Note: the PDK is modified. The flow below ran on ASAP7 with modified .lib files, in which the cells' delays, pin capacitances and power were randomly rescaled. The results are therefore not those of the original ASAP7. The other PDK files (.lef, .gds, wire RC) are unchanged.

$ cat config.mk
export PLATFORM = asap7
export DESIGN_NAME = i2c_reg_sequencer_flat
export DESIGN_NICKNAME = d
export VERILOG_FILES = /design/src/rtl/i2c_reg_sequencer_if.sv /design/src/rtl/i2c_reg_sequencer.sv /design/src/flat_wrapper.sv
export SDC_FILE = /design/constraint.sdc
export NUM_CORES = 1
export LEC_CHECK = 0
export BUFFER_PORTS_ARGS = -buffer_cell BUFx2_ASAP7_75t_R
export CORE_ASPECT_RATIO = 0.5
export CORE_MARGIN = 1.5
export CORE_UTILIZATION = 45
export CORNER = WC
export CTS_CLUSTER_SIZE = 16
export DETAILED_ROUTE_END_ITERATION = 16
export PLACE_DENSITY = 0.73
export SETUP_SLACK_MARGIN = 5.0
export SLEW_MARGIN = 20
export SYNTH_ARGS = -nofsm -noshare
export SYNTH_HDL_FRONTEND = slang
export SYNTH_SLANG_ARGS = --single-unit
export WC_NLDM_LIB_FILES = /design/modified/asap7sc7p5t_AO_RVT_SS_nldm_211120.lib /design/modified/asap7sc7p5t_INVBUF_RVT_SS_nldm_220122.lib /design/modified/asap7sc7p5t_OA_RVT_SS_nldm_211120.lib /design/modified/asap7sc7p5t_SIMPLE_RVT_SS_nldm_211120.lib /design/modified/asap7sc7p5t_SEQ_RVT_SS_nldm_220123.lib
$ cat constraint.sdc
# times in ps, capacitances in fF
create_clock -name i_clk -period 470 [get_ports i_clk]
set_input_delay 0 -clock i_clk [delete_from_list [all_inputs] [get_ports i_clk]]
set_output_delay 0 -clock i_clk [all_outputs]
set_load 0.5 [all_outputs]
$ cat src/rtl/i2c_reg_sequencer_if.sv
`default_nettype none
// ============================================================================
// Module   : i2c_reg_sequencer_if
// Purpose  : Single-access bus between the I2C register sequencer and the
//            wishbone_handler (begin/done handshake plus address/data).
// Revision : 1.0 - initial release
// ============================================================================
interface i2c_reg_sequencer_if;
    logic       wbBegin;        // one-cycle access request
    logic       wbWriteEnable;  // 1 = write, 0 = read
    logic [7:0] wbAddress;      // EFB register address
    logic [7:0] wbWriteData;    // write byte
    logic       wbDone;         // handler completion, high for 2 cycles
    logic [7:0] wbReadData;     // read byte, valid while wbDone

    modport master (
        output wbBegin,
        output wbWriteEnable,
        output wbAddress,
        output wbWriteData,
        input  wbDone,
        input  wbReadData
    );

    modport slave (
        input  wbBegin,
        input  wbWriteEnable,
        input  wbAddress,
        input  wbWriteData,
        output wbDone,
        output wbReadData
    );
endinterface
`default_nettype wire

$ cat src/rtl/i2c_reg_sequencer.sv
`default_nettype none
// ============================================================================
// Module   : i2c_reg_sequencer
// Purpose  : Turns one "access slave register" request into the EFB I2C1
//            register sequence (TXDR/CMDR writes, SR polls, RXDR read), one
//            wishbone_handler access per step. Single-byte write or read of
//            an 8-bit register on a 7-bit I2C slave; reports done, read data,
//            NACK and timeout.
// Options  : define I2C_INIT_EN to prefix the first transaction after reset
//            with CR/BR0/BR1 writes (baud prescaler from PRESCALE).
// Revision : 1.0 - initial release
// ============================================================================
module i2c_reg_sequencer #(
    parameter logic [7:0] BASE_ADDR  = 8'h40,
    parameter int         POLL_LIMIT = 1024,
    parameter logic [9:0] PRESCALE   = 10'd60
) (
    input  wire logic       i_clk,
    input  wire logic       i_rst,
    input  wire logic       i_start,
    input  wire logic       i_read,
    input  wire logic [6:0] i_devAddr,
    input  wire logic [7:0] i_regAddr,
    input  wire logic [7:0] i_wrData,
    output logic            o_busy,
    output logic            o_done,
    output logic [7:0]      o_rdData,
    output logic            o_nack,
    output logic            o_timeout,
    i2c_reg_sequencer_if.master wb
);

    // FSM states
    localparam logic [1:0] c_ST_IDLE   = 2'd0;
    localparam logic [1:0] c_ST_ISSUE  = 2'd1;
    localparam logic [1:0] c_ST_WAIT   = 2'd2;
    localparam logic [1:0] c_ST_FINISH = 2'd3;

    // Step kinds
    localparam logic [1:0] c_KIND_WR   = 2'd0;
    localparam logic [1:0] c_KIND_POLL = 2'd1;
    localparam logic [1:0] c_KIND_RD   = 2'd2;

    // Poll conditions
    localparam logic [1:0] c_COND_TRRDY   = 2'd0;
    localparam logic [1:0] c_COND_SRW     = 2'd1;
    localparam logic [1:0] c_COND_BUSYCLR = 2'd2;

    // Abort reasons
    localparam logic [1:0] c_ABORT_NONE = 2'd0;
    localparam logic [1:0] c_ABORT_NACK = 2'd1;
    localparam logic [1:0] c_ABORT_TMO  = 2'd2;

    // Step indices outside the main 0..12 sequence
    localparam logic [4:0] c_STEP_STOP     = 5'd14;
    localparam logic [4:0] c_STEP_STOPWAIT = 5'd15;
    localparam logic [4:0] c_STEP_INIT0    = 5'd16;
    localparam logic [4:0] c_STEP_INIT2    = 5'd18;

    // EFB I2C1 register addresses
    localparam logic [7:0] c_ADDR_CR   = BASE_ADDR + 8'd0;
    localparam logic [7:0] c_ADDR_CMDR = BASE_ADDR + 8'd1;
    localparam logic [7:0] c_ADDR_BR0  = BASE_ADDR + 8'd2;
    localparam logic [7:0] c_ADDR_BR1  = BASE_ADDR + 8'd3;
    localparam logic [7:0] c_ADDR_TXDR = BASE_ADDR + 8'd4;
    localparam logic [7:0] c_ADDR_SR   = BASE_ADDR + 8'd5;
    localparam logic [7:0] c_ADDR_RXDR = BASE_ADDR + 8'd7;

    // CMDR command bytes
    localparam logic [7:0] c_CMD_STA_WR = 8'h94;
    localparam logic [7:0] c_CMD_WR     = 8'h14;
    localparam logic [7:0] c_CMD_STO    = 8'h44;
    localparam logic [7:0] c_CMD_RD_NAK = 8'h6C;

    localparam logic [10:0] c_POLL_LIMIT = 11'(POLL_LIMIT);

    // Registered state
    logic [1:0]  r_state_q,   w_state_d;
    logic [4:0]  r_step_q,    w_step_d;
    logic [10:0] r_pollCnt_q, w_pollCnt_d;
    logic [1:0]  r_abort_q,   w_abort_d;
    logic        r_read_q,    w_read_d;
    logic [6:0]  r_dev_q,     w_dev_d;
    logic [7:0]  r_reg_q,     w_reg_d;
    logic [7:0]  r_data_q,    w_data_d;
    logic [7:0]  r_rx_q,      w_rx_d;
    logic [7:0]  r_rdData_q,  w_rdData_d;
    logic        r_nack_q,    w_nack_d;
    logic        r_timeout_q, w_timeout_d;
    logic        r_seenLow_q, w_seenLow_d;
    logic        r_wbDonePrev_q;
`ifdef I2C_INIT_EN
    logic        r_initDone_q, w_initDone_d;
`endif

    // Step table decode
    logic [1:0]  w_kind;
    logic        w_stepWe;
    logic [7:0]  w_stepAddr;
    logic [7:0]  w_stepData;
    logic [1:0]  w_cond;
    logic        w_nackChk;
    logic        w_lastStep;
    logic [4:0]  w_stepNext;

    // Handshake helpers
    logic        w_wbRise;
    logic        w_canIssue;
    logic        w_condMet;
    logic [10:0] w_cntInc;
    logic        w_advance;

    assign w_wbRise   = wb.wbDone & ~r_wbDonePrev_q;
    // A new access may start only once the previous done pulse has dropped;
    // after reset the seen-low flag is clear, so an in-flight done drains first.
    assign w_canIssue = r_seenLow_q | ~wb.wbDone;
    assign w_cntInc   = r_pollCnt_q + 11'd1;

    // State register and datapath registers
    always_ff @(posedge i_clk) begin
        if (i_rst) begin
            r_state_q      <= c_ST_IDLE;
            r_step_q       <= 5'd0;
            r_pollCnt_q    <= 11'd0;
            r_abort_q      <= c_ABORT_NONE;
            r_read_q       <= 1'b0;
            r_dev_q        <= 7'd0;
            r_reg_q        <= 8'd0;
            r_data_q       <= 8'd0;
            r_rx_q         <= 8'd0;
            r_rdData_q     <= 8'd0;
            r_nack_q       <= 1'b0;
            r_timeout_q    <= 1'b0;
            r_seenLow_q    <= 1'b0;
            r_wbDonePrev_q <= 1'b0;
`ifdef I2C_INIT_EN
            r_initDone_q   <= 1'b0;
`endif
        end else begin
            r_state_q      <= w_state_d;
            r_step_q       <= w_step_d;
            r_pollCnt_q    <= w_pollCnt_d;
            r_abort_q      <= w_abort_d;
            r_read_q       <= w_read_d;
            r_dev_q        <= w_dev_d;
            r_reg_q        <= w_reg_d;
            r_data_q       <= w_data_d;
            r_rx_q         <= w_rx_d;
            r_rdData_q     <= w_rdData_d;
            r_nack_q       <= w_nack_d;
            r_timeout_q    <= w_timeout_d;
            r_seenLow_q    <= w_seenLow_d;
            r_wbDonePrev_q <= wb.wbDone;
`ifdef I2C_INIT_EN
            r_initDone_q   <= w_initDone_d;
`endif
        end
    end

    // Done-seen-low tracking: cleared by each completion edge
    always_comb begin
        w_seenLow_d = r_seenLow_q;
        if (!wb.wbDone) begin
            w_seenLow_d = 1'b1;
        end else if (w_wbRise) begin
            w_seenLow_d = 1'b0;
        end
    end

    // Step table: what access the current step performs
    always_comb begin
        w_kind     = c_KIND_WR;
        w_stepWe   = 1'b1;
        w_stepAddr = c_ADDR_CMDR;
        w_stepData = 8'h00;
        w_cond     = c_COND_TRRDY;
        w_nackChk  = 1'b0;
        case (r_step_q)
            5'd0:  begin w_stepAddr = c_ADDR_TXDR; w_stepData = {r_dev_q, 1'b0}; end
            5'd1:  w_stepData = c_CMD_STA_WR;
            5'd2:  begin w_kind = c_KIND_POLL; w_nackChk = 1'b1; end
            5'd3:  begin w_stepAddr = c_ADDR_TXDR; w_stepData = r_reg_q; end
            5'd4:  w_stepData = c_CMD_WR;
            5'd5:  begin w_kind = c_KIND_POLL; w_nackChk = 1'b1; end
            5'd6:  begin
                w_stepAddr = c_ADDR_TXDR;
                w_stepData = r_read_q ? {r_dev_q, 1'b1} : r_data_q;
            end
            5'd7:  w_stepData = r_read_q ? c_CMD_STA_WR : c_CMD_WR;
            5'd8:  begin
                w_kind    = c_KIND_POLL;
                w_cond    = r_read_q ? c_COND_SRW : c_COND_TRRDY;
                w_nackChk = ~r_read_q;
            end
            5'd9:  w_stepData = r_read_q ? c_CMD_RD_NAK : c_CMD_STO;
            // Read: byte-received poll (master drives the ACK, so no RARC check)
            5'd10: begin
                w_kind = c_KIND_POLL;
                w_cond = r_read_q ? c_COND_TRRDY : c_COND_BUSYCLR;
            end
            5'd11: w_kind = c_KIND_RD;
            5'd12: begin w_kind = c_KIND_POLL; w_cond = c_COND_BUSYCLR; end
            5'd14: w_stepData = c_CMD_STO;
            5'd15: begin w_kind = c_KIND_POLL; w_cond = c_COND_BUSYCLR; end
            5'd16: begin w_stepAddr = c_ADDR_CR;  w_stepData = 8'h80; end
            5'd17: begin w_stepAddr = c_ADDR_BR0; w_stepData = PRESCALE[7:0]; end
            5'd18: begin w_stepAddr = c_ADDR_BR1; w_stepData = {6'b0, PRESCALE[9:8]}; end
            default: ;
        endcase
        if (w_kind == c_KIND_POLL) begin
            w_stepWe   = 1'b0;
            w_stepAddr = c_ADDR_SR;
        end else if (w_kind == c_KIND_RD) begin
            w_stepWe   = 1'b0;
            w_stepAddr = c_ADDR_RXDR;
        end
    end

    // Sequence successor and end-of-sequence detection
    always_comb begin
        w_lastStep = 1'b0;
        w_stepNext = r_step_q + 5'd1;
        case (r_step_q)
            5'd10: w_lastStep = ~r_read_q;
            5'd12: w_lastStep = 1'b1;
            5'd14: w_lastStep = (r_abort_q == c_ABORT_TMO);
            5'd15: w_lastStep = 1'b1;
            c_STEP_INIT2: w_stepNext = 5'd0;
            default: ;
        endcase
    end

    // Poll condition on the freshly returned SR byte
    always_comb begin
        case (w_cond)
            c_COND_SRW:     w_condMet = wb.wbReadData[4];
            c_COND_BUSYCLR: w_condMet = ~wb.wbReadData[6];
            default:        w_condMet = wb.wbReadData[2];
        endcase
    end

    // Next-state logic
    always_comb begin
        w_state_d   = r_state_q;
        w_step_d    = r_step_q;
        w_pollCnt_d = r_pollCnt_q;
        w_abort_d   = r_abort_q;
        w_read_d    = r_read_q;
        w_dev_d     = r_dev_q;
        w_reg_d     = r_reg_q;
        w_data_d    = r_data_q;
        w_rx_d      = r_rx_q;
        w_rdData_d  = r_rdData_q;
        w_nack_d    = r_nack_q;
        w_timeout_d = r_timeout_q;
        w_advance   = 1'b0;
`ifdef I2C_INIT_EN
        w_initDone_d = r_initDone_q;
`endif
        case (r_state_q)
            c_ST_IDLE: begin
                if (i_start) begin
                    w_read_d    = i_read;
                    w_dev_d     = i_devAddr;
                    w_reg_d     = i_regAddr;
                    w_data_d    = i_wrData;
                    w_nack_d    = 1'b0;
                    w_timeout_d = 1'b0;
                    w_abort_d   = c_ABORT_NONE;
                    w_pollCnt_d = 11'd0;
`ifdef I2C_INIT_EN
                    w_step_d     = r_initDone_q ? 5'd0 : c_STEP_INIT0;
                    w_initDone_d = 1'b1;
`else
                    w_step_d    = 5'd0;
`endif
                    w_state_d   = c_ST_ISSUE;
                end
            end
            c_ST_ISSUE: begin
                if (w_canIssue) begin
                    w_state_d = c_ST_WAIT;
                end
            end
            c_ST_WAIT: begin
                if (w_wbRise) begin
                    case (w_kind)
                        c_KIND_RD: begin
                            w_rx_d    = wb.wbReadData;
                            w_advance = 1'b1;
                        end
                        c_KIND_POLL: begin
                            // NACK outranks timeout on the same SR read
                            if (w_nackChk && r_abort_q == c_ABORT_NONE && wb.wbReadData[5]) begin
                                w_abort_d   = c_ABORT_NACK;
                                w_step_d    = c_STEP_STOP;
                                w_pollCnt_d = 11'd0;
                                w_state_d   = c_ST_ISSUE;
                            end else if (w_condMet) begin
                                w_advance = 1'b1;
                            end else if (w_cntInc >= c_POLL_LIMIT) begin
                                if (r_abort_q == c_ABORT_NONE) begin
                                    w_abort_d   = c_ABORT_TMO;
                                    w_step_d    = c_STEP_STOP;
                                    w_pollCnt_d = 11'd0;
                                    w_state_d   = c_ST_ISSUE;
                                end else begin
                                    // STOP after NACK never settled: give up, keep NACK
                                    w_state_d = c_ST_FINISH;
                                end
                            end else begin
                                w_pollCnt_d = w_cntInc;
                                w_state_d   = c_ST_ISSUE;
                            end
                        end
                        default: w_advance = 1'b1;
                    endcase
                    if (w_advance) begin
                        if (w_lastStep) begin
                            w_state_d = c_ST_FINISH;
                        end else begin
                            w_step_d    = w_stepNext;
                            w_pollCnt_d = 11'd0;
                            w_state_d   = c_ST_ISSUE;
                        end
                    end
                end
            end
            default: w_state_d = c_ST_IDLE;
        endcase
        // Status outputs change only as the done pulse starts
        if (w_state_d == c_ST_FINISH && r_state_q != c_ST_FINISH) begin
            w_nack_d    = (w_abort_d == c_ABORT_NACK);
            w_timeout_d = (w_abort_d == c_ABORT_TMO);
            if (r_read_q && w_abort_d == c_ABORT_NONE) begin
                w_rdData_d = w_rx_d;
            end
        end
    end

    // Output decode
    always_comb begin
        o_busy           = (r_state_q == c_ST_ISSUE) || (r_state_q == c_ST_WAIT);
        o_done           = (r_state_q == c_ST_FINISH);
        wb.wbBegin       = (r_state_q == c_ST_ISSUE) && w_canIssue;
        wb.wbWriteEnable = 1'b0;
        wb.wbAddress     = 8'h00;
        wb.wbWriteData   = 8'h00;
        if (o_busy) begin
            wb.wbWriteEnable = w_stepWe;
            wb.wbAddress     = w_stepAddr;
            wb.wbWriteData   = w_stepWe ? w_stepData : 8'h00;
        end
    end

    assign o_rdData  = r_rdData_q;
    assign o_nack    = r_nack_q;
    assign o_timeout = r_timeout_q;

endmodule
`default_nettype wire

$ cat src/flat_wrapper.sv
// flat-port wrapper written by rule: the top's interface ports become plain ports
module i2c_reg_sequencer_flat 
#(
    parameter logic [7:0] BASE_ADDR  = 8'h40,
    parameter int         POLL_LIMIT = 1024,
    parameter logic [9:0] PRESCALE   = 10'd60
)
  (i_clk, i_rst, i_start, i_read, i_devAddr, i_regAddr, i_wrData, o_busy, o_done, o_rdData, o_nack, o_timeout, wb_wbBegin, wb_wbWriteEnable, wb_wbAddress, wb_wbWriteData, wb_wbDone, wb_wbReadData);
  i2c_reg_sequencer_if wb_i ();
  input  wire logic i_clk;
  input  wire logic i_rst;
  input  wire logic i_start;
  input  wire logic i_read;
  input  wire logic [6:0] i_devAddr;
  input  wire logic [7:0] i_regAddr;
  input  wire logic [7:0] i_wrData;
  output logic o_busy;
  output logic o_done;
  output logic [7:0] o_rdData;
  output logic o_nack;
  output logic o_timeout;
  output wire logic [$bits(wb_i.wbBegin)-1:0] wb_wbBegin;
  output wire logic [$bits(wb_i.wbWriteEnable)-1:0] wb_wbWriteEnable;
  output wire logic [$bits(wb_i.wbAddress)-1:0] wb_wbAddress;
  output wire logic [$bits(wb_i.wbWriteData)-1:0] wb_wbWriteData;
  input wire logic [$bits(wb_i.wbDone)-1:0] wb_wbDone;
  input wire logic [$bits(wb_i.wbReadData)-1:0] wb_wbReadData;
  assign wb_wbBegin = wb_i.wbBegin;
  assign wb_wbWriteEnable = wb_i.wbWriteEnable;
  assign wb_wbAddress = wb_i.wbAddress;
  assign wb_wbWriteData = wb_i.wbWriteData;
  assign wb_i.wbDone = wb_wbDone;
  assign wb_i.wbReadData = wb_wbReadData;
  i2c_reg_sequencer #(.BASE_ADDR(BASE_ADDR), .POLL_LIMIT(POLL_LIMIT), .PRESCALE(PRESCALE)) u_core (.i_clk(i_clk), .i_rst(i_rst), .i_start(i_start), .i_read(i_read), .i_devAddr(i_devAddr), .i_regAddr(i_regAddr), .i_wrData(i_wrData), .o_busy(o_busy), .o_done(o_done), .o_rdData(o_rdData), .o_nack(o_nack), .o_timeout(o_timeout), .wb(wb_i));
endmodule
$ cat asap7_excerpts/config.mk
# From asap7/config.mk (excerpt)
# A value set with ?= is a default, which the design's own settings replace.
export DONT_USE_CELLS          = *x1p*_ASAP7* *xp*_ASAP7*
export DONT_USE_CELLS          += SDF* ICG*
export PLACE_DENSITY ?= 0.60
export MIN_ROUTING_LAYER       ?= M2
export MIN_CLK_ROUTING_LAYER   ?= M4
export MAX_ROUTING_LAYER       ?= M7
$ cat asap7_excerpts/tech.lef
# From asap7/lef/asap7_tech_1x_201209.lef (excerpt)
LAYER M2
  TYPE ROUTING ;
  DIRECTION HORIZONTAL ;
  WIDTH 0.018 ;
  PITCH 0.045 0.036 ;
END M2
LAYER M3
  TYPE ROUTING ;
  DIRECTION VERTICAL ;
  PITCH 0.036 ;
  WIDTH 0.018 ;
END M3
LAYER M4
  TYPE ROUTING ;
  DIRECTION HORIZONTAL ;
  PITCH 0.048 ;
  WIDTH 0.024 ;
END M4
LAYER M5
  TYPE ROUTING ;
  DIRECTION VERTICAL ;
  PITCH 0.048 ;
  WIDTH 0.024 ;
END M5
LAYER M6
  TYPE ROUTING ;
  DIRECTION HORIZONTAL ;
  PITCH 0.064 ;
  WIDTH 0.032 ;
END M6
LAYER M7
  TYPE ROUTING ;
  DIRECTION VERTICAL ;
  PITCH 0.064 ;
  WIDTH 0.032 ;
  TYPE ROUTING ;
  DIRECTION VERTICAL ;
END M7
# From asap7/lef/asap7sc7p5t_28_R_1x_220121a.lef (excerpt)
SITE asap7sc7p5t
  CLASS CORE ;
  SIZE 0.054 BY 0.270 ;
END asap7sc7p5t
$ cat asap7_excerpts/setRC.tcl
# From asap7/setRC.tcl (excerpt)
# Resistance in kohm and capacitance in fF, per um of wire. Final timing uses extracted values instead.
set_layer_rc -layer M2 -resistance 4.62311E-02 -capacitance 1.84542E-01
set_layer_rc -layer M3 -resistance 3.63251E-02 -capacitance 1.53955E-01
set_layer_rc -layer M4 -resistance 2.03083E-02 -capacitance 1.89434E-01
set_layer_rc -layer M5 -resistance 1.93005E-02 -capacitance 1.71593E-01
set_layer_rc -layer M6 -resistance 1.18619E-02 -capacitance 1.76146E-01
set_layer_rc -layer M7 -resistance 1.25311E-02 -capacitance 1.47030E-01
set_wire_rc -signal -resistance 3.23151E-02 -capacitance 1.73323E-01
set_wire_rc -clock -resistance 5.13971E-02 -capacitance 1.44549E-01
$ cat asap7_excerpts/modified/cells.lib
/* modified .lib: these are not the original PDK's values */
/* Excerpt of the modified library that the flow read. It holds, for a selection of cell families,
   the type with the most instances after synthesis of run 1. It also covers part of the worst setup
   path after synthesis of run 1. Some of that path's arcs have their delay table, with only the
   index points near the path's slews and loads. Of an arc's conditions, only those that set its
   delay on the path are kept. The other tables are samples, cut to their first index points. Units
   and nominal conditions, the same in each file, are given once. Other cells, attributes and tables
   are omitted. */
/* /design/modified/asap7sc7p5t_AO_RVT_SS_nldm_211120.lib (modified) */
library (asap7sc7p5t_AO_RVT_SS_nldm_211120) {
  delay_model : table_lookup;
  capacitive_load_unit (1,ff);
  leakage_power_unit : "1pW";
  time_unit : "1ps";
  voltage_unit : "1V";
  input_threshold_pct_fall : 50;
  input_threshold_pct_rise : 50;
  nom_voltage : 0.63;
  output_threshold_pct_fall : 50;
  output_threshold_pct_rise : 50;
  slew_lower_threshold_pct_fall : 10;
  slew_lower_threshold_pct_rise : 10;
  slew_upper_threshold_pct_fall : 90;
  slew_upper_threshold_pct_rise : 90;
  lu_table_template (delay_template_7x7_x1) {
    variable_1 : input_net_transition;
    variable_2 : total_output_net_capacitance;
  }
  cell (AO21x1_ASAP7_75t_R) {
    area : 0.08748;
    leakage_power () {
      value : 654.184;
    }
    pin (Y) {
      direction : output;
      function : "(A1 * A2) + (B)";
      max_capacitance : 46.08;
    }
    pin (A1) {
      direction : input;
      capacitance : 0.463055;
    }
    pin (A2) {
      direction : input;
      capacitance : 0.475427;
    }
    pin (B) {
      direction : input;
      capacitance : 0.476227;
    }
  }
  cell (AO21x2_ASAP7_75t_R) {
    area : 0.10206;
    pin (Y) {
      direction : output;
      function : "(A1 * A2) + (B)";
      max_capacitance : 92.16;
      timing () {
        related_pin : "A2";
        timing_sense : positive_unate;
        timing_type : combinational;
        cell_fall (delay_template_7x7_x1) {
          index_1 ("20, 40");
          index_2 ("1.44, 2.88");
          values ( \
            "46.9889, 53.2331", \
            "54.3114, 60.5256" \
          );
        }
      }
    }
    pin (A1) {
      direction : input;
      capacitance : 0.463458;
    }
    pin (A2) {
      direction : input;
      capacitance : 0.476717;
    }
    pin (B) {
      direction : input;
      capacitance : 0.477259;
    }
  }
}
/* /design/modified/asap7sc7p5t_INVBUF_RVT_SS_nldm_220122.lib (modified) */
library (asap7sc7p5t_INVBUF_RVT_SS_nldm_211120) {
  lu_table_template (delay_template_7x7_x1) {
    variable_1 : input_net_transition;
    variable_2 : total_output_net_capacitance;
  }
  cell (BUFx2_ASAP7_75t_R) {
    area : 0.0729;
    leakage_power () {
      value : 1527.58;
    }
    pin (Y) {
      direction : output;
      function : "A";
      max_capacitance : 92.16;
    }
    pin (A) {
      direction : input;
      capacitance : 0.61793;
    }
  }
  cell (BUFx4f_ASAP7_75t_R) {
    area : 0.11664;
    pin (Y) {
      direction : output;
      function : "A";
      max_capacitance : 184.32;
      timing () {
        related_pin : "A";
        timing_sense : positive_unate;
        timing_type : combinational;
        cell_fall (delay_template_7x7_x1) {
          index_1 ("20, 40, 80");
          index_2 ("5.76, 11.52");
          values ( \
            "40.6921, 49.5213", \
            "48.5845, 57.4073", \
            "60.7618, 69.8819" \
          );
        }
      }
    }
    pin (A) {
      direction : input;
      capacitance : 1.15731;
    }
  }
  cell (INVx1_ASAP7_75t_R) {
    area : 0.04374;
    leakage_power () {
      value : 360.651;
    }
    pin (Y) {
      direction : output;
      function : "!A";
      max_capacitance : 46.08;
      timing () {
        related_pin : "A";
        timing_sense : negative_unate;
        timing_type : combinational;
        cell_fall (delay_template_7x7_x1) {
          index_1 ("40, 80, 160");
          index_2 ("2.88, 5.76, 11.52");
          values ( \
            "37.3513, 53.6708, 86.1451", \
            "51.5125, 71.7725, 104.55", \
            "70.3081, 99.0665, 140.16" \
          );
        }
      }
    }
    pin (A) {
      direction : input;
      capacitance : 0.584554;
    }
  }
}
/* /design/modified/asap7sc7p5t_OA_RVT_SS_nldm_211120.lib (modified) */
library (asap7sc7p5t_OA_RVT_SS_nldm_211120) {
  lu_table_template (delay_template_7x7_x1) {
    variable_1 : input_net_transition;
    variable_2 : total_output_net_capacitance;
  }
  power_lut_template (power_template_7x7_x1) {
    variable_1 : input_transition_time;
    variable_2 : total_output_net_capacitance;
  }
  cell (OA211x2_ASAP7_75t_R) {
    area : 0.11664;
    leakage_power () {
      value : 965.23;
    }
    pin (Y) {
      direction : output;
      function : "(A1 * B * C) + (A2 * B * C)";
      max_capacitance : 92.16;
      internal_power () {
        related_pin : "C";
        when : "(!A1 * A2 * B)";
        rise_power (power_template_7x7_x1) {
          index_1 ("5, 10");
          index_2 ("1.44, 2.88");
          values ( \
            "0.145646, 0.149463", \
            "0.144961, 0.148789" \
          );
        }
      }
    }
    pin (A1) {
      direction : input;
      capacitance : 0.574698;
    }
    pin (A2) {
      direction : input;
      capacitance : 0.611382;
    }
    pin (B) {
      direction : input;
      capacitance : 0.463476;
    }
    pin (C) {
      direction : input;
      capacitance : 0.476448;
    }
  }
  cell (OA31x2_ASAP7_75t_R) {
    area : 0.2187;
    pin (Y) {
      direction : output;
      function : "(A1 * B1) + (A2 * B1) + (A3 * B1)";
      max_capacitance : 92.16;
      timing () {
        related_pin : "B1";
        timing_sense : positive_unate;
        timing_type : combinational;
        when : "(A1 * !A2 * !A3)";
        cell_fall (delay_template_7x7_x1) {
          index_1 ("20, 40");
          index_2 ("1.44, 2.88");
          values ( \
            "51.169, 58.0896", \
            "59.6819, 66.588" \
          );
        }
      }
    }
    pin (A1) {
      direction : input;
      capacitance : 1.04286;
    }
    pin (A2) {
      direction : input;
      capacitance : 1.04827;
    }
    pin (A3) {
      direction : input;
      capacitance : 1.27519;
    }
    pin (B1) {
      direction : input;
      capacitance : 0.592021;
    }
  }
}
/* /design/modified/asap7sc7p5t_SIMPLE_RVT_SS_nldm_211120.lib (modified) */
library (asap7sc7p5t_SIMPLE_RVT_SS_nldm_211120) {
  lu_table_template (delay_template_7x7_x1) {
    variable_1 : input_net_transition;
    variable_2 : total_output_net_capacitance;
  }
  power_lut_template (power_template_7x7_x1) {
    variable_1 : input_transition_time;
    variable_2 : total_output_net_capacitance;
  }
  cell (AND2x2_ASAP7_75t_R) {
    area : 0.08748;
    leakage_power () {
      value : 903.384;
    }
    pin (Y) {
      direction : output;
      function : "(A * B)";
      max_capacitance : 92.16;
      timing () {
        related_pin : "A";
        timing_sense : positive_unate;
        timing_type : combinational;
        cell_rise (delay_template_7x7_x1) {
          index_1 ("5, 10");
          index_2 ("1.44, 2.88, 5.76");
          values ( \
            "22.382, 26.8698, 34.7742", \
            "23.5098, 27.9955, 35.9054" \
          );
        }
      }
    }
    pin (A) {
      direction : input;
      capacitance : 0.393796;
    }
    pin (B) {
      direction : input;
      capacitance : 0.431541;
    }
  }
  cell (NAND2x1_ASAP7_75t_R) {
    area : 0.08748;
    leakage_power () {
      value : 622.139;
    }
    pin (Y) {
      direction : output;
      function : "(!A) + (!B)";
      max_capacitance : 46.08;
      timing () {
        related_pin : "A";
        timing_sense : negative_unate;
        timing_type : combinational;
        cell_rise (delay_template_7x7_x1) {
          index_1 ("5, 10");
          index_2 ("0.72, 1.44");
          values ( \
            "12.3789, 16.3041", \
            "13.7386, 17.6975" \
          );
        }
      }
      internal_power () {
        related_pin : "B";
        rise_power (power_template_7x7_x1) {
          index_1 ("5, 10, 20");
          index_2 ("0.72, 1.44, 2.88");
          values ( \
            "0.226058, 0.233128, 0.238272", \
            "0.216773, 0.225627, 0.231759", \
            "0.209564, 0.21434, 0.223279" \
          );
        }
      }
    }
    pin (A) {
      direction : input;
      capacitance : 1.18387;
    }
    pin (B) {
      direction : input;
      capacitance : 1.18329;
    }
  }
  cell (NOR2x1_ASAP7_75t_R) {
    area : 0.08748;
    leakage_power () {
      value : 568.063;
    }
    pin (Y) {
      direction : output;
      function : "(!A * !B)";
      max_capacitance : 46.08;
    }
    pin (A) {
      direction : input;
      capacitance : 0.959009;
    }
    pin (B) {
      direction : input;
      capacitance : 0.974767;
    }
  }
  cell (NOR3x1_ASAP7_75t_R) {
    area : 0.16038;
    pin (Y) {
      direction : output;
      function : "(!A * !B * !C)";
      max_capacitance : 46.08;
      timing () {
        related_pin : "A";
        timing_sense : negative_unate;
        timing_type : combinational;
        cell_rise (delay_template_7x7_x1) {
          index_1 ("10, 20, 40");
          index_2 ("2.88, 5.76");
          values ( \
            "28.6588, 46.9323", \
            "31.1773, 49.4274", \
            "36.744, 54.889" \
          );
        }
      }
    }
    pin (A) {
      direction : input;
      capacitance : 1.26138;
    }
    pin (B) {
      direction : input;
      capacitance : 1.22273;
    }
    pin (C) {
      direction : input;
      capacitance : 1.1767;
    }
  }
  cell (OR3x1_ASAP7_75t_R) {
    area : 0.08748;
    leakage_power () {
      value : 648.94;
    }
    pin (Y) {
      direction : output;
      function : "(A) + (B) + (C)";
      max_capacitance : 46.08;
    }
    pin (A) {
      direction : input;
      capacitance : 0.631556;
    }
    pin (B) {
      direction : input;
      capacitance : 0.587538;
    }
    pin (C) {
      direction : input;
      capacitance : 0.588138;
    }
  }
  cell (OR4x1_ASAP7_75t_R) {
    area : 0.10206;
    pin (Y) {
      direction : output;
      function : "(A) + (B) + (C) + (D)";
      max_capacitance : 46.08;
      timing () {
        related_pin : "D";
        timing_sense : positive_unate;
        timing_type : combinational;
        cell_fall (delay_template_7x7_x1) {
          index_1 ("40, 80");
          index_2 ("0.72, 1.44, 2.88");
          values ( \
            "55.9737, 61.6032, 70.5808", \
            "60.8528, 66.554, 75.5644" \
          );
        }
      }
    }
    pin (A) {
      direction : input;
      capacitance : 0.637086;
    }
    pin (B) {
      direction : input;
      capacitance : 0.586362;
    }
    pin (C) {
      direction : input;
      capacitance : 0.581731;
    }
    pin (D) {
      direction : input;
      capacitance : 0.603688;
    }
  }
  cell (TIELOx1_ASAP7_75t_R) {
    area : 0.04374;
    leakage_power () {
      value : 0.750779;
    }
    pin (L) {
      direction : output;
      function : "0";
    }
  }
  cell (XOR2x2_ASAP7_75t_R) {
    area : 0.16038;
    leakage_power () {
      value : 1612.85;
    }
    pin (Y) {
      direction : output;
      function : "(A * !B) + (!A * B)";
      max_capacitance : 92.16;
      timing () {
        related_pin : "A";
        timing_sense : positive_unate;
        timing_type : combinational;
        when : "!B";
        cell_rise (delay_template_7x7_x1) {
          index_1 ("5, 10, 20");
          index_2 ("1.44, 2.88");
          values ( \
            "21.7057, 25.7177", \
            "22.6628, 26.6662", \
            "24.3116, 28.3148" \
          );
        }
      }
    }
    pin (A) {
      direction : input;
      capacitance : 0.847255;
    }
    pin (B) {
      direction : input;
      capacitance : 0.901156;
    }
  }
}
/* /design/modified/asap7sc7p5t_SEQ_RVT_SS_nldm_220123.lib (modified) */
library (asap7sc7p5t_SEQ_RVT_SS_nldm_220123) {
  lu_table_template (delay_template_7x7) {
    variable_1 : input_net_transition;
    variable_2 : total_output_net_capacitance;
  }
  power_lut_template (passive_power_template_7x1) {
    variable_1 : input_transition_time;
  }
  cell (DFFHQNx1_ASAP7_75t_R) {
    area : 0.2916;
    leakage_power () {
      value : 1574.12;
    }
    pin (QN) {
      direction : output;
      function : "IQN";
      max_capacitance : 46.08;
      timing () {
        related_pin : "CLK";
        timing_sense : non_unate;
        timing_type : rising_edge;
        cell_rise (delay_template_7x7) {
          index_1 ("5, 10, 20");
          index_2 ("2.88, 5.76");
          values ( \
            "69.4565, 85.9232", \
            "70.8665, 87.3304", \
            "73.7296, 90.2" \
          );
        }
      }
    }
    pin (CLK) {
      direction : input;
      capacitance : 0.522566;
      internal_power () {
        when : "(!D * !QN)";
        fall_power (passive_power_template_7x1) {
          index_1 ("5, 10, 20");
          values ( \
            "0.379094, 0.377327, 0.373886" \
          );
        }
      }
    }
    pin (D) {
      direction : input;
      capacitance : 0.613929;
    }
    ff (IQN,IQNN) {
      clocked_on : "CLK";
      next_state : "!D";
    }
  }
}
# results with the modified .lib
* After elaboration in Yosys (flattened, before gate mapping)
Cells that the tools add are included.
** Word-level totals
- Bits in registers :: 64
- Output and inout port bits :: 30
- Bits of input ports :: 36
- Logic and storage cells :: 150
** Cells by class
- Bitwise gates (word level) :: 6
- Multiplexer cells :: 74
- Reductions and logical operators :: 21
- Add/sub/neg operators :: 2
- Order comparisons :: 1
- Equality and inequality tests :: 32
** Operator list (number)
- 2-to-1 mux 11 bit :: 9
- one-hot mux 8 bit (10 select lines) :: 1
- 2-to-1 mux 8 bit :: 9
- 2-to-1 mux 5 bit :: 10
- 2-to-1 mux 2 bit :: 18
- equality test 5 x 4 -> 1 bit (second input constant) :: 7
- one-hot mux 11 bit (2 select lines) :: 1
- equality test 5 x 3 -> 1 bit (second input constant) :: 4
- equality test 5 bit (second input constant) :: 3
- 2-to-1 mux 1 bit :: 15
- equality test 2 bit (second input constant) :: 7
- one-hot mux 2 bit (3 select lines) :: 2
- one-hot mux 3 bit (4 select lines) :: 1
- adder 11 x 1 -> 11 bit (second input constant) :: 1
- >= comparator 11 bit (second input constant) :: 1
- equality test 5 x 2 -> 1 bit (second input constant) :: 2
- one-hot mux 5 bit (2 select lines) :: 1
- equality test 2 x 1 -> 1 bit (second input constant) :: 4
- one-hot mux 2 bit (2 select lines) :: 2
- zero test 2 bit :: 3
- 2-to-1 mux 6 bit :: 1
- AND reduction 2 bit :: 3
- nonzero test 2 bit :: 3
- OR reduction 6 bit :: 1
- 16 further kinds :: 27

* Longest topological paths before layout
Gate-level depths: netlist of run 1.
- Word-level depth :: 17
- Gate-level depth with buffers :: 10
- Depth with buffers taken out :: 7

* Least setup slack after synthesis of run 1
OpenSTA, ideal clock, no wires.
- Path type :: register to register
- Start :: register u_core.r_step_q[3]
- End :: register u_core.r_rdData_q[6], in the netlist u_core.o_rdData[6]
- Path buffers :: 1
- Slack :: -45.0 ps
- Required time :: 447.1 ps
- Arrival :: 492.1 ps
- Period minus slack after synthesis :: 515.0 ps
- Stages on the path, launching flop included :: 9
- Library setup time :: 22.9 ps
- Cells stage by stage :: DFFHQNx1 -> INVx1 -> OR4x1 -> AO31x2 -> OA31x2 -> AO21x2 -> BUFx4f -> NOR3x1 -> AO21x2
** Between the ends
- Cells in the longest elaborated chain, start to end :: 16
- Elaborated cells on any way between the ends :: 47
- Classes of those cells :: eq/ne: 13; mux: 25; reduce/logical: 9
** RTL lines
- from (decl) :: line i2c_reg_sequencer.sv:79 : logic [4:0] r_step_q, w_step_d;
- from (signal assigned) :: line i2c_reg_sequencer.sv:141 : r_step_q <= w_step_d;
- equality test 5 x 4 -> 1 bit :: line i2c_reg_sequencer.sv:178, i2c_reg_sequencer.sv:223
- OR reduction 2 bit (no line)
- one-hot mux 2 bit (3 select lines) :: line i2c_reg_sequencer.sv:178 : case (r_step_q)
- equality test 2 bit / equality test 2 x 1 -> 1 bit (equally long branches) :: line i2c_reg_sequencer.sv:235 : case (w_cond)
- one-hot mux 1 bit (2 select lines) :: line i2c_reg_sequencer.sv:235
- 2-to-1 mux 1 bit :: line i2c_reg_sequencer.sv:299 : end else if (w_condMet) begin
- 2-to-1 mux 1 bit :: line i2c_reg_sequencer.sv:294 : if (w_nackChk && r_abort_q == c_ABORT_NONE && wb.wbReadData[5]) begin
- 2-to-1 mux 1 bit :: line i2c_reg_sequencer.sv:287 : case (w_kind)
- 2-to-1 mux 1 bit :: line i2c_reg_sequencer.sv:286 : if (w_wbRise) begin
- 2-to-1 mux 1 bit :: line i2c_reg_sequencer.sv:260 : case (r_state_q)
- 2-to-1 mux 2 bit :: line i2c_reg_sequencer.sv:318 : if (w_advance) begin
- 2-to-1 mux 2 bit :: line i2c_reg_sequencer.sv:286
- one-hot mux 2 bit (3 select lines) :: line i2c_reg_sequencer.sv:260
- equality test 2 bit :: line i2c_reg_sequencer.sv:332 : if (w_state_d == c_ST_FINISH && r_state_q != c_ST_FINISH) begin
- logical AND 1 bit :: line i2c_reg_sequencer.sv:332
- AND reduction 2 bit (no line)
- to (signal assigned) :: line i2c_reg_sequencer.sv:149 : r_rdData_q <= w_rdData_d;
- to (decl) :: line i2c_reg_sequencer.sv:87 : logic [7:0] r_rdData_q, w_rdData_d;
Parallel ways exist; a longest one is shown, timed or not. The select of a mux whose other input is x is not followed.
A chain may end at the register's enable or synchronous reset.

* Worst setup path after layout of run 1
- Start :: register u_core.r_step_q[1]
- End :: register u_core.r_rdData_q[3], in the netlist u_core.o_rdData[3]
Same word-level chain as after synthesis.

* Cells and area after synthesis of run 1, for the excerpt's cell types
** Cells by type
- DFFHQNx1 :: number 64, area of all instances 18.662 um^2
- NAND2x1 :: number 58, area of all instances 5.074 um^2
- OA211x2 :: number 45, area of all instances 5.249 um^2
- INVx1 :: number 35, area of all instances 1.531 um^2
- BUFx2 :: number 28, area of all instances 2.041 um^2
- NOR2x1 :: number 26, area of all instances 2.274 um^2
- OR3x1 :: number 23, area of all instances 2.012 um^2
- AO21x1 :: number 22, area of all instances 1.925 um^2
- AND2x2 :: number 15, area of all instances 1.312 um^2
- OR4x1 :: number 13, area of all instances 1.327 um^2
- OA31x2 :: number 12, area of all instances 2.624 um^2
- NOR3x1 :: number 4, area of all instances 0.642 um^2
- AO21x2 :: number 3, area of all instances 0.306 um^2
- XOR2x2 :: number 2, area of all instances 0.321 um^2
- BUFx4f :: number 1, area of all instances 0.117 um^2
- TIELOx1 :: number 1, area of all instances 0.044 um^2
- other types (25) :: number 120, area of all instances 14.434 um^2
- total :: number 472, area of all instances 59.895 um^2

* Worst setup path after synthesis of run 1, arc by arc
OpenSTA, ideal clock, no wires.
** Launch
- Path type :: register to register
- Launch clock arrival :: 0.0 ps
** Arc by arc
- DFFHQNx1 :: timing arc CLK to QN, transitions rise to rise, input slew 0.0 ps, fanout 6, load capacitance 4.42 fF, arc delay 76.9 ps
- INVx1 :: timing arc A to Y, transitions rise to fall, input slew 61.9 ps, fanout 7, load capacitance 4.26 fF, arc delay 53.9 ps
- OR4x1 :: timing arc D to Y, transitions fall to fall, input slew 63.1 ps, fanout 2, load capacitance 1.78 fF, arc delay 66.6 ps
- AO31x2 :: timing arc A1 to Y, transitions fall to fall, input slew 30.1 ps, fanout 5, load capacitance 3.78 fF, arc delay 47.4 ps
- OA31x2 :: timing arc B1 to Y, transitions fall to fall, input slew 30.0 ps, fanout 4, load capacitance 1.75 fF, arc delay 56.9 ps
- AO21x2 :: timing arc A2 to Y, transitions fall to fall, input slew 24.8 ps, fanout 2, load capacitance 2.52 fF, arc delay 53.4 ps
- BUFx4f :: timing arc A to Y, transitions fall to fall, input slew 27.5 ps, fanout 10, load capacitance 7.65 fF, arc delay 46.5 ps
- NOR3x1 :: timing arc A to Y, transitions fall to rise, input slew 29.7 ps, fanout 8, load capacitance 3.72 fF, arc delay 39.2 ps
- AO21x2 :: timing arc A2 to Y, transitions rise to rise, input slew 66.1 ps, fanout 1, load capacitance 0.61 fF, arc delay 51.2 ps
** At the end point
- Arrival :: 492.1 ps
- Required time :: 447.1 ps
- Slack :: -45.0 ps

# results with the modified .lib
==> summary.md, run 1 <==
| Metric | Value |
|---|---|
| Clock Tree Buf Depth | 2 |
| Crit path DAT | roughly 650 ps |
| Sequential share of the synthesized area | 31.2% |
| Core Box Area | 127 µm² |
| Syn_area_per_cell | 0.127 µm² |
| Synthesized flop and latch total | 64 |
| Clock sinks | 64 |
| Number of core rows | 29 |
| Yosys top cell area share | a little over 30% |
| CTS clk-pin slew, worst paths | 45 ps |
| Setup violators final | 37 |
| Wirelength, routed | 1.57 mm |
| GRT Util Overall | 8.79% |
| Crit path required time | 562 ps |
| CTS tree | built |
| Hold-critical path endpoint | u_core.r_reg_q[1] |
| Full die area | 216 µm² |
| Critical Path Fanout Max | 5 |
| Pwr per Cell Area | 3900 nW/µm² |
| Final hold violation count | 0 |
| Via-to-Cell Ratio | 7.29 |
| Final Cell Area | roughly 82 µm² |
| Fillcell total | 610 |
| Max cap viols | 0 |
| Largest net degree at the start of global routing | 47 |
| Worst hold start | i_regAddr[1] |
| Share of cells above drive strength 1 | about 57% |
| Fin worst setup slack | -84.1 ps |
| Commonest cells post-synth | DFFHQNx1, NAND2x1, OA211x2 |
| Worst Tran Pin Value | 166 ps |
| Peak Freq | 1.80 GHz |
| Most common cell in the synthesized netlist | DFFHQNx1 |
| Hold Path Class | input pin to register |
| Yosys warns | 1 |
| Dominant synthesized flop cell | DFFHQNx1 |
| RSZ-0062 raised after global routing | true |
| H-Tree Depth | 3 |
| Gpl congestion | about 0.58 |
| I/O Buffers | 61 |
| Crit share post-route | 118% |
| Initial Util | 47.1% |
| Critical Path Slowest Stage Cell | DFFHQNx1 |
| DR DRC count | 0 |
| Max incr delay on CP | 84 ps |
| End of the worst register-to-register path | u_core.o_rdData[3] |
| Slew Limit Fails | 0 |
| Slew margin rel. | about half |
| Reg2Reg Depth | 10 |
| Fin cells | 760 |
| Initial DRT Pass Iterations | 4 |
| Placement Cell Area | roughly 70 µm² |
| Die Y-Extent | 11.2 µm |
| DR WL/cell | 2.06 µm |
| Yosys top cell by area | DFFHQNx1 |
| Mapped Area | between 50 and 60 µm² |
| Post-synth ARST share | 0% |
| Die width | 19.3 µm |
| Hold Crit Depth | 4 |
| Critical Path End Type | register |
| CP top delay family | compound AO/OA/AOI/OAI gates |
| HPWL Detailed | 1.04 mm |
| Critical path class | register to register |
| CP Launch Type | register |
| Total CTS buffers | 9 |
| Root buf cell | BUFx4 |
| Worst-Skew Late Latency | 113 ps |
| Final Skew | 8.56 ps |
| Iter 0 DRT Violations | 173 |
| Area Growth Syn to Fin | 37.1% |
| First-pass GRT wire length | 2.46 mm |
| Vias | 5542 |
| # nets final | 733 |
| CP Cell Sequence | BUFx3, BUFx6f, AND4x1, AND3x1, AO211x2, OA31x2, AO21x2, BUFx6f, OA31x2, AO21x1 |
| I/O pin total | 66 |
| Antenna-violating nets left | 0 |
| Fin crit period | roughly 550 ps |
| Status | finished with violations |
| Failing checks | negative setup slack |
| Synth unique cells | 41 |
| LEAKAGE | 697 nW |
| R2R setup slack | -84 ps |
| Vias in the first global route | between 5k and 6k |
| Worst Path Buf+Inv | 3 |
| Grt total ovfl | 0 |
| Dpl cells | 642 |
| Synth top area cells | DFFHQNx1, OA211x2, NAND2x1, OA31x2, NOR2x1 |
| Worst vdd ir | roughly 1500 µV |
| Hold slack final | between 4 and 5 ps |
| Worst r2r src | u_core.r_step_q[1] |
| N_diodes | 0 |
| Post-synthesis cell count | 472 |
[final cells by class]
class / instances / area [µm²] / area share, %
Inverter: 36 / 1.71 / 2.08
Timing Repair Buffer: 249 / 20.9 / 25.4
Tap cell: 58 / 1.69 / 2.06
Sequential cell: 64 / 18.7 / 22.7
Clock buffer: 11 / 1.36 / 1.65
Clock inverter: 5 / 0.700 / 0.852
Multi-Input combinational cell: 333 / 37.0 / 45.0
Tie cell: 4 / 0.175 / 0.213
[cell usage in the layout, fill, tap and decap left out, drive strengths merged, types with 6 or more instances in the layout]
master / Yosys / layout
NAND2: 58 / 58
AND4: 13 / 13
BUF: 39 / 260
AOI211: 6 / 6
NOR2: 27 / 27
OA31: 12 / 12
AND3: 11 / 11
DFFHQN: 64 / 64
OR4: 13 / 13
OR3: 24 / 24
OA21: 18 / 18
OR2: 14 / 14
OA211: 45 / 45
AOI21: 14 / 14
AND2: 15 / 15
INV: 36 / 40
AO21: 25 / 25
[cell families (layout without fill, tap and decap cells)]
| family | Yosys count | in the layout | share of synthesized area, % |
|---|---|---|---|
| other cells | 1 | 4 | 0.0730 |
| buf+inv | 75 | 301 | 8.30 |
| simple gates | 186 | 186 | 28.8 |
| xor+xnor | 3 | 3 | 0.803 |
| flops | 64 | 64 | 31.2 |
| compound gates | 143 | 144 | 30.8 |
[flip-flops by register name, indices dropped and copies added (netlist names), 2 cells and up]
signal and cells:
u_core.r_pollCnt_q 11, u_core.o_rdData 8, u_core.r_data_q 8, u_core.r_reg_q 8, u_core.r_rx_q 8, u_core.r_dev_q 7, u_core.r_step_q 5, u_core.r_abort_q 2
u_core.r_state_q 2
[metal layers]
metal	global-route usage [%]	wire [µm]
M7	0	0
M6	0	0
M5	2.38	49
M4	2.73	168
M3	17.6	761
M2	19.8	590
[worst max-delay path by stage]
stage | from | end | cells after the start
after floorplan | u_core.r_step_q[0] | u_core.o_nack | 9
after global placement | u_core.r_step_q[1] | u_core.o_rdData[6] | 8
after detailed placement | u_core.r_step_q[1] | u_core.o_rdData[6] | 8
after CTS | u_core.r_step_q[2] | u_core.r_pollCnt_q[7] | 10
after global routing | u_core.r_step_q[1] | wb_wbWriteData[5] | 9
final | u_core.r_step_q[1] | u_core.o_rdData[3] | 10
[per-stage QoR]
step           TNS [ps]  total power [mW]  setup slack, ps  utilization, %
4_1_cts           -2293             0.316            -77.8            63.5
3_3_place_gp      -1156             0.207            -56.5            55.0
5_1_grt           -2837             0.329            -95.3            64.5
6_report          -2403             0.320            -84.1            64.5
2_1_floorplan      -406             0.187            -36.0               -
3_5_place_dp      -1310             0.207            -68.2            55.0
[what timing repair did]
item | 4_1_cts | 5_1_grt
setup buffers | 19 | 6
pin swaps | 39 | 22
gates resized for setup | 61 | 16
cloned | 3 | 1
setup endpoints to repair | 36 | 48
hold buffers | 70 | 1
hold endpoints to repair | 47 | 1
[tightest hold or removal path, cell delays in order]
cell and delay, ps:
BUFx2 22, BUFx2 27, BUFx2 27, OA211x2 40
[power breakdown]
part | internal, mW | switching (mW) | total [mW]
sequential | 0.113 | 0.00568 | 0.118
clock | 0.0373 | 0.0586 | 0.0960
combinational | 0.0512 | 0.0538 | 0.106
Power figures use the tool's default switching activity.
==> run 2, diff against run 1 <==
Settings changed: CTS_BUF_LIST from default to BUFx16f_ASAP7_75t_R, PLACE_DENSITY 0.73 to 0.71.
Clock period 470 ps to 610 ps, I/O delays scaled along.
# results with the modified .lib
==> run 2 against run 1 <==
The run now ends clean. Hold slack improved by 0.085 ps. First-iteration DRC count decreased by 31%. Cell count decreased by 17%. Clock-buffer cell count increased by 1. Combinational power decreased by 41%. Via count decreased by 13%. Clock skew decreased by 2.1 ps. Register-to-register slack improved by 110 ps. Fmax decreased by 5.3%. Utilization decreased by 7.7 points. Sequential share of layout area increased by 3.0 points. Critical path type unchanged.
==> summary.md, run 2 (synthesis results as in run 1) <==
| Metric | Value |
|---|---|
| Worst hold start | i_read |
| Antenna-violating nets left | 0 |
| Register area | 18.7 µm² |
| HPWL Detailed | 980 µm |
| Peak Freq | 1.71 GHz |
| Setup TNS | 0 ps |
| I/O Buffers | a little over 60 |
| Fin worst setup slack | between 20 and 25 ps |
| CP Launch Type | register |
| Initial Util | ~47% |
| Worst Tran Pin Value | 196 ps |
| Clock sinks | 64 |
| Biggest register | u_core.r_pollCnt_q |
| Final Core Density | 56.9% |
| Core Box Area | between 100 and 150 µm² |
| M4 usage | 2.75% |
| Largest net degree at the start of global routing | 47 |
| Dpl cells | 581 |
| Dpl ws | 29.8 ps |
| RSZ-0062 raised after global routing | false |
| Worst vdd ir | 2020 µV |
| # nets final | 607 |
| Iter 0 DRT Violations | 119 |
| CTS tree | built |
| M3 Resource Use GR | 14.5% |
| Clock Tree Buf Depth | 2 |
| Crit path DAT | ~640 ps |
| Initial DRT Pass Iterations | 4 |
| Gpl congestion | roughly 0.55 |
| Fin crit period | between 500 and 600 ps |
| DR WL/cell | ~2.1 µm |
| Fillcell total | 641 |
| Number of core rows | 29 |
| Vias | between 4k and 5k |
| I/O pin total | 66 |
| Max cap viols | 0 |
| Crit path required time | 664 ps |
| Via-to-Cell Ratio | 7.58 |
| Pwr per Cell Area | just over 4000 nW/µm² |
| Critical path class | register to register |
| GRT M2 Usage | 17.5% |
| Setup violators final | 0 |
| Crit path from | u_core.r_step_q[1] |
| Final hold violation count | 0 |
| Worst r2r src | u_core.r_step_q[1] |
| N_diodes | 0 |
| Grt total ovfl | 0 |
| Hold slack final | 4.93 ps |
| Total CTS buffers | 9 |
| Wirelength, routed | 1.36 mm |
| Die Y-Extent | 11.2 µm |
| Slew margin rel. | between 30% and 40% |
| LEAKAGE | 539 nW |
| Final Skew | 6.42 ps |
| DR DRC count | 0 |
| Root buf cell | BUFx16f |
| Most frequent cells in the layout | BUFx2, DFFHQNx1, NAND2x1, OA211x2, INVx1 |
| Fin cells | 634 |
| Die width | between 15 and 20 µm |
| Status | finished, final reports clean |
| Vias in the first global route | between 4k and 5k |
| First-pass GRT wire length | between 2 and 2.5 mm |
| Slew Limit Fails | 0 |
| Share of cells above drive strength 1 | about 46% |
| H-Tree Depth | 3 |
| CTS clk-pin slew, worst paths | ~18 ps |
| Worst-Skew Late Latency | 80 ps |
| Most common cell after layout, fill and taps aside | BUFx2 |
| GRT Util Overall | 7.61% |
| Crit share post-route | 95.9% |
| Full die area | 216 µm² |
| Critical Path Fanout Max | 9 |
| Max FFs per register | 11 |
| Hold Path Class | input pin to register |
| Top Usage Layer GRT | M2 |
| Area Growth Syn to Fin | 20.9% |
| Critical Path End Type | register |
| Multi-input gate area | approximately 36 µm² |
-- run 2: cell count changes in the layout (fill, tap and decap cells not counted), moves of 5 or more --
| cell | delta |
|---|---|
| BUFx2 | -71 |
| BUFx3 | -34 |
| BUFx6f | -15 |
| BUFx16f | +12 |
| BUFx4 | -9 |
| INVx1 | +7 |
| INVx2 | -5 |
-- run 2: routing by layer --
| layer | vias up | wire [µm] |
|---|---|---|
| M3 | 288 | 641 |
| M2 | 2579 | 559 |
| M6 | 0 | 0 |
| M7 | - | 0 |
| M1 | 1889 | - |
| M5 | 0 | 44 |
| M4 | 49 | 118 |
-- run 2: final cells by class --
type                    count  share of cell area (%)
clock inverters             4                   0.503
clock buffers              12                    5.32
inverters                  36                    2.22
multi-input cells         332                    50.2
well taps                  58                    2.34
flip-flops and latches     64                    25.8
repair buffers            124                    13.4
tie cells                   4                   0.242
-- run 2: where the power goes --
| group | switching, mW | total (mW) | internal (mW) | leakage (nW) |
|---|---|---|---|---|
| registers | 0.00477 | 0.0928 | 0.0880 | 84.7 |
| clock network | 0.0563 | 0.140 | 0.0839 | 71.8 |
| logic | 0.0345 | 0.0630 | 0.0281 | 382 |
| total | 0.0956 | 0.296 | 0.200 | 539 |
-- run 2: repair_timing --
item                                   CTS  global route
endpoints found under the hold margin   33             0
setup endpoints to repair                0             1
hold buffers                            33             0
gates resized for setup                  0             1
setup buffers                            0             4
-- run 2: worst max-delay path, stage by stage (launching register included) --
cell and delay, ps:
DFFHQNx1 97, INVx1 66, OR4x1 71, AO31x2 52
OA31x2 58, BUFx2 39, AO21x1 61, OA211x2 82
AOI211x1 30
-- run 2: stage by stage --
| stage | total power [mW] | instance area, µm² |
|---|---|---|
| global route | 0.302 | 72.4 |
| detailed placement | 0.155 | 65.3 |
| floorplan | 0.144 | 60.0 |
| CTS | 0.296 | 72.0 |
| finish | 0.296 | 72.4 |
| global placement | 0.154 | 65.1 |
-- run 2: worst paths after layout --
path | to | slack, ps | cells after the start
max | u_core.r_step_q[2] | 25 | 8
min | u_core.r_read_q | 5 | 3
max reg2reg | u_core.r_step_q[2] | 25 | 8
min reg2reg | u_core.r_pollCnt_q[3] | 96 | 1
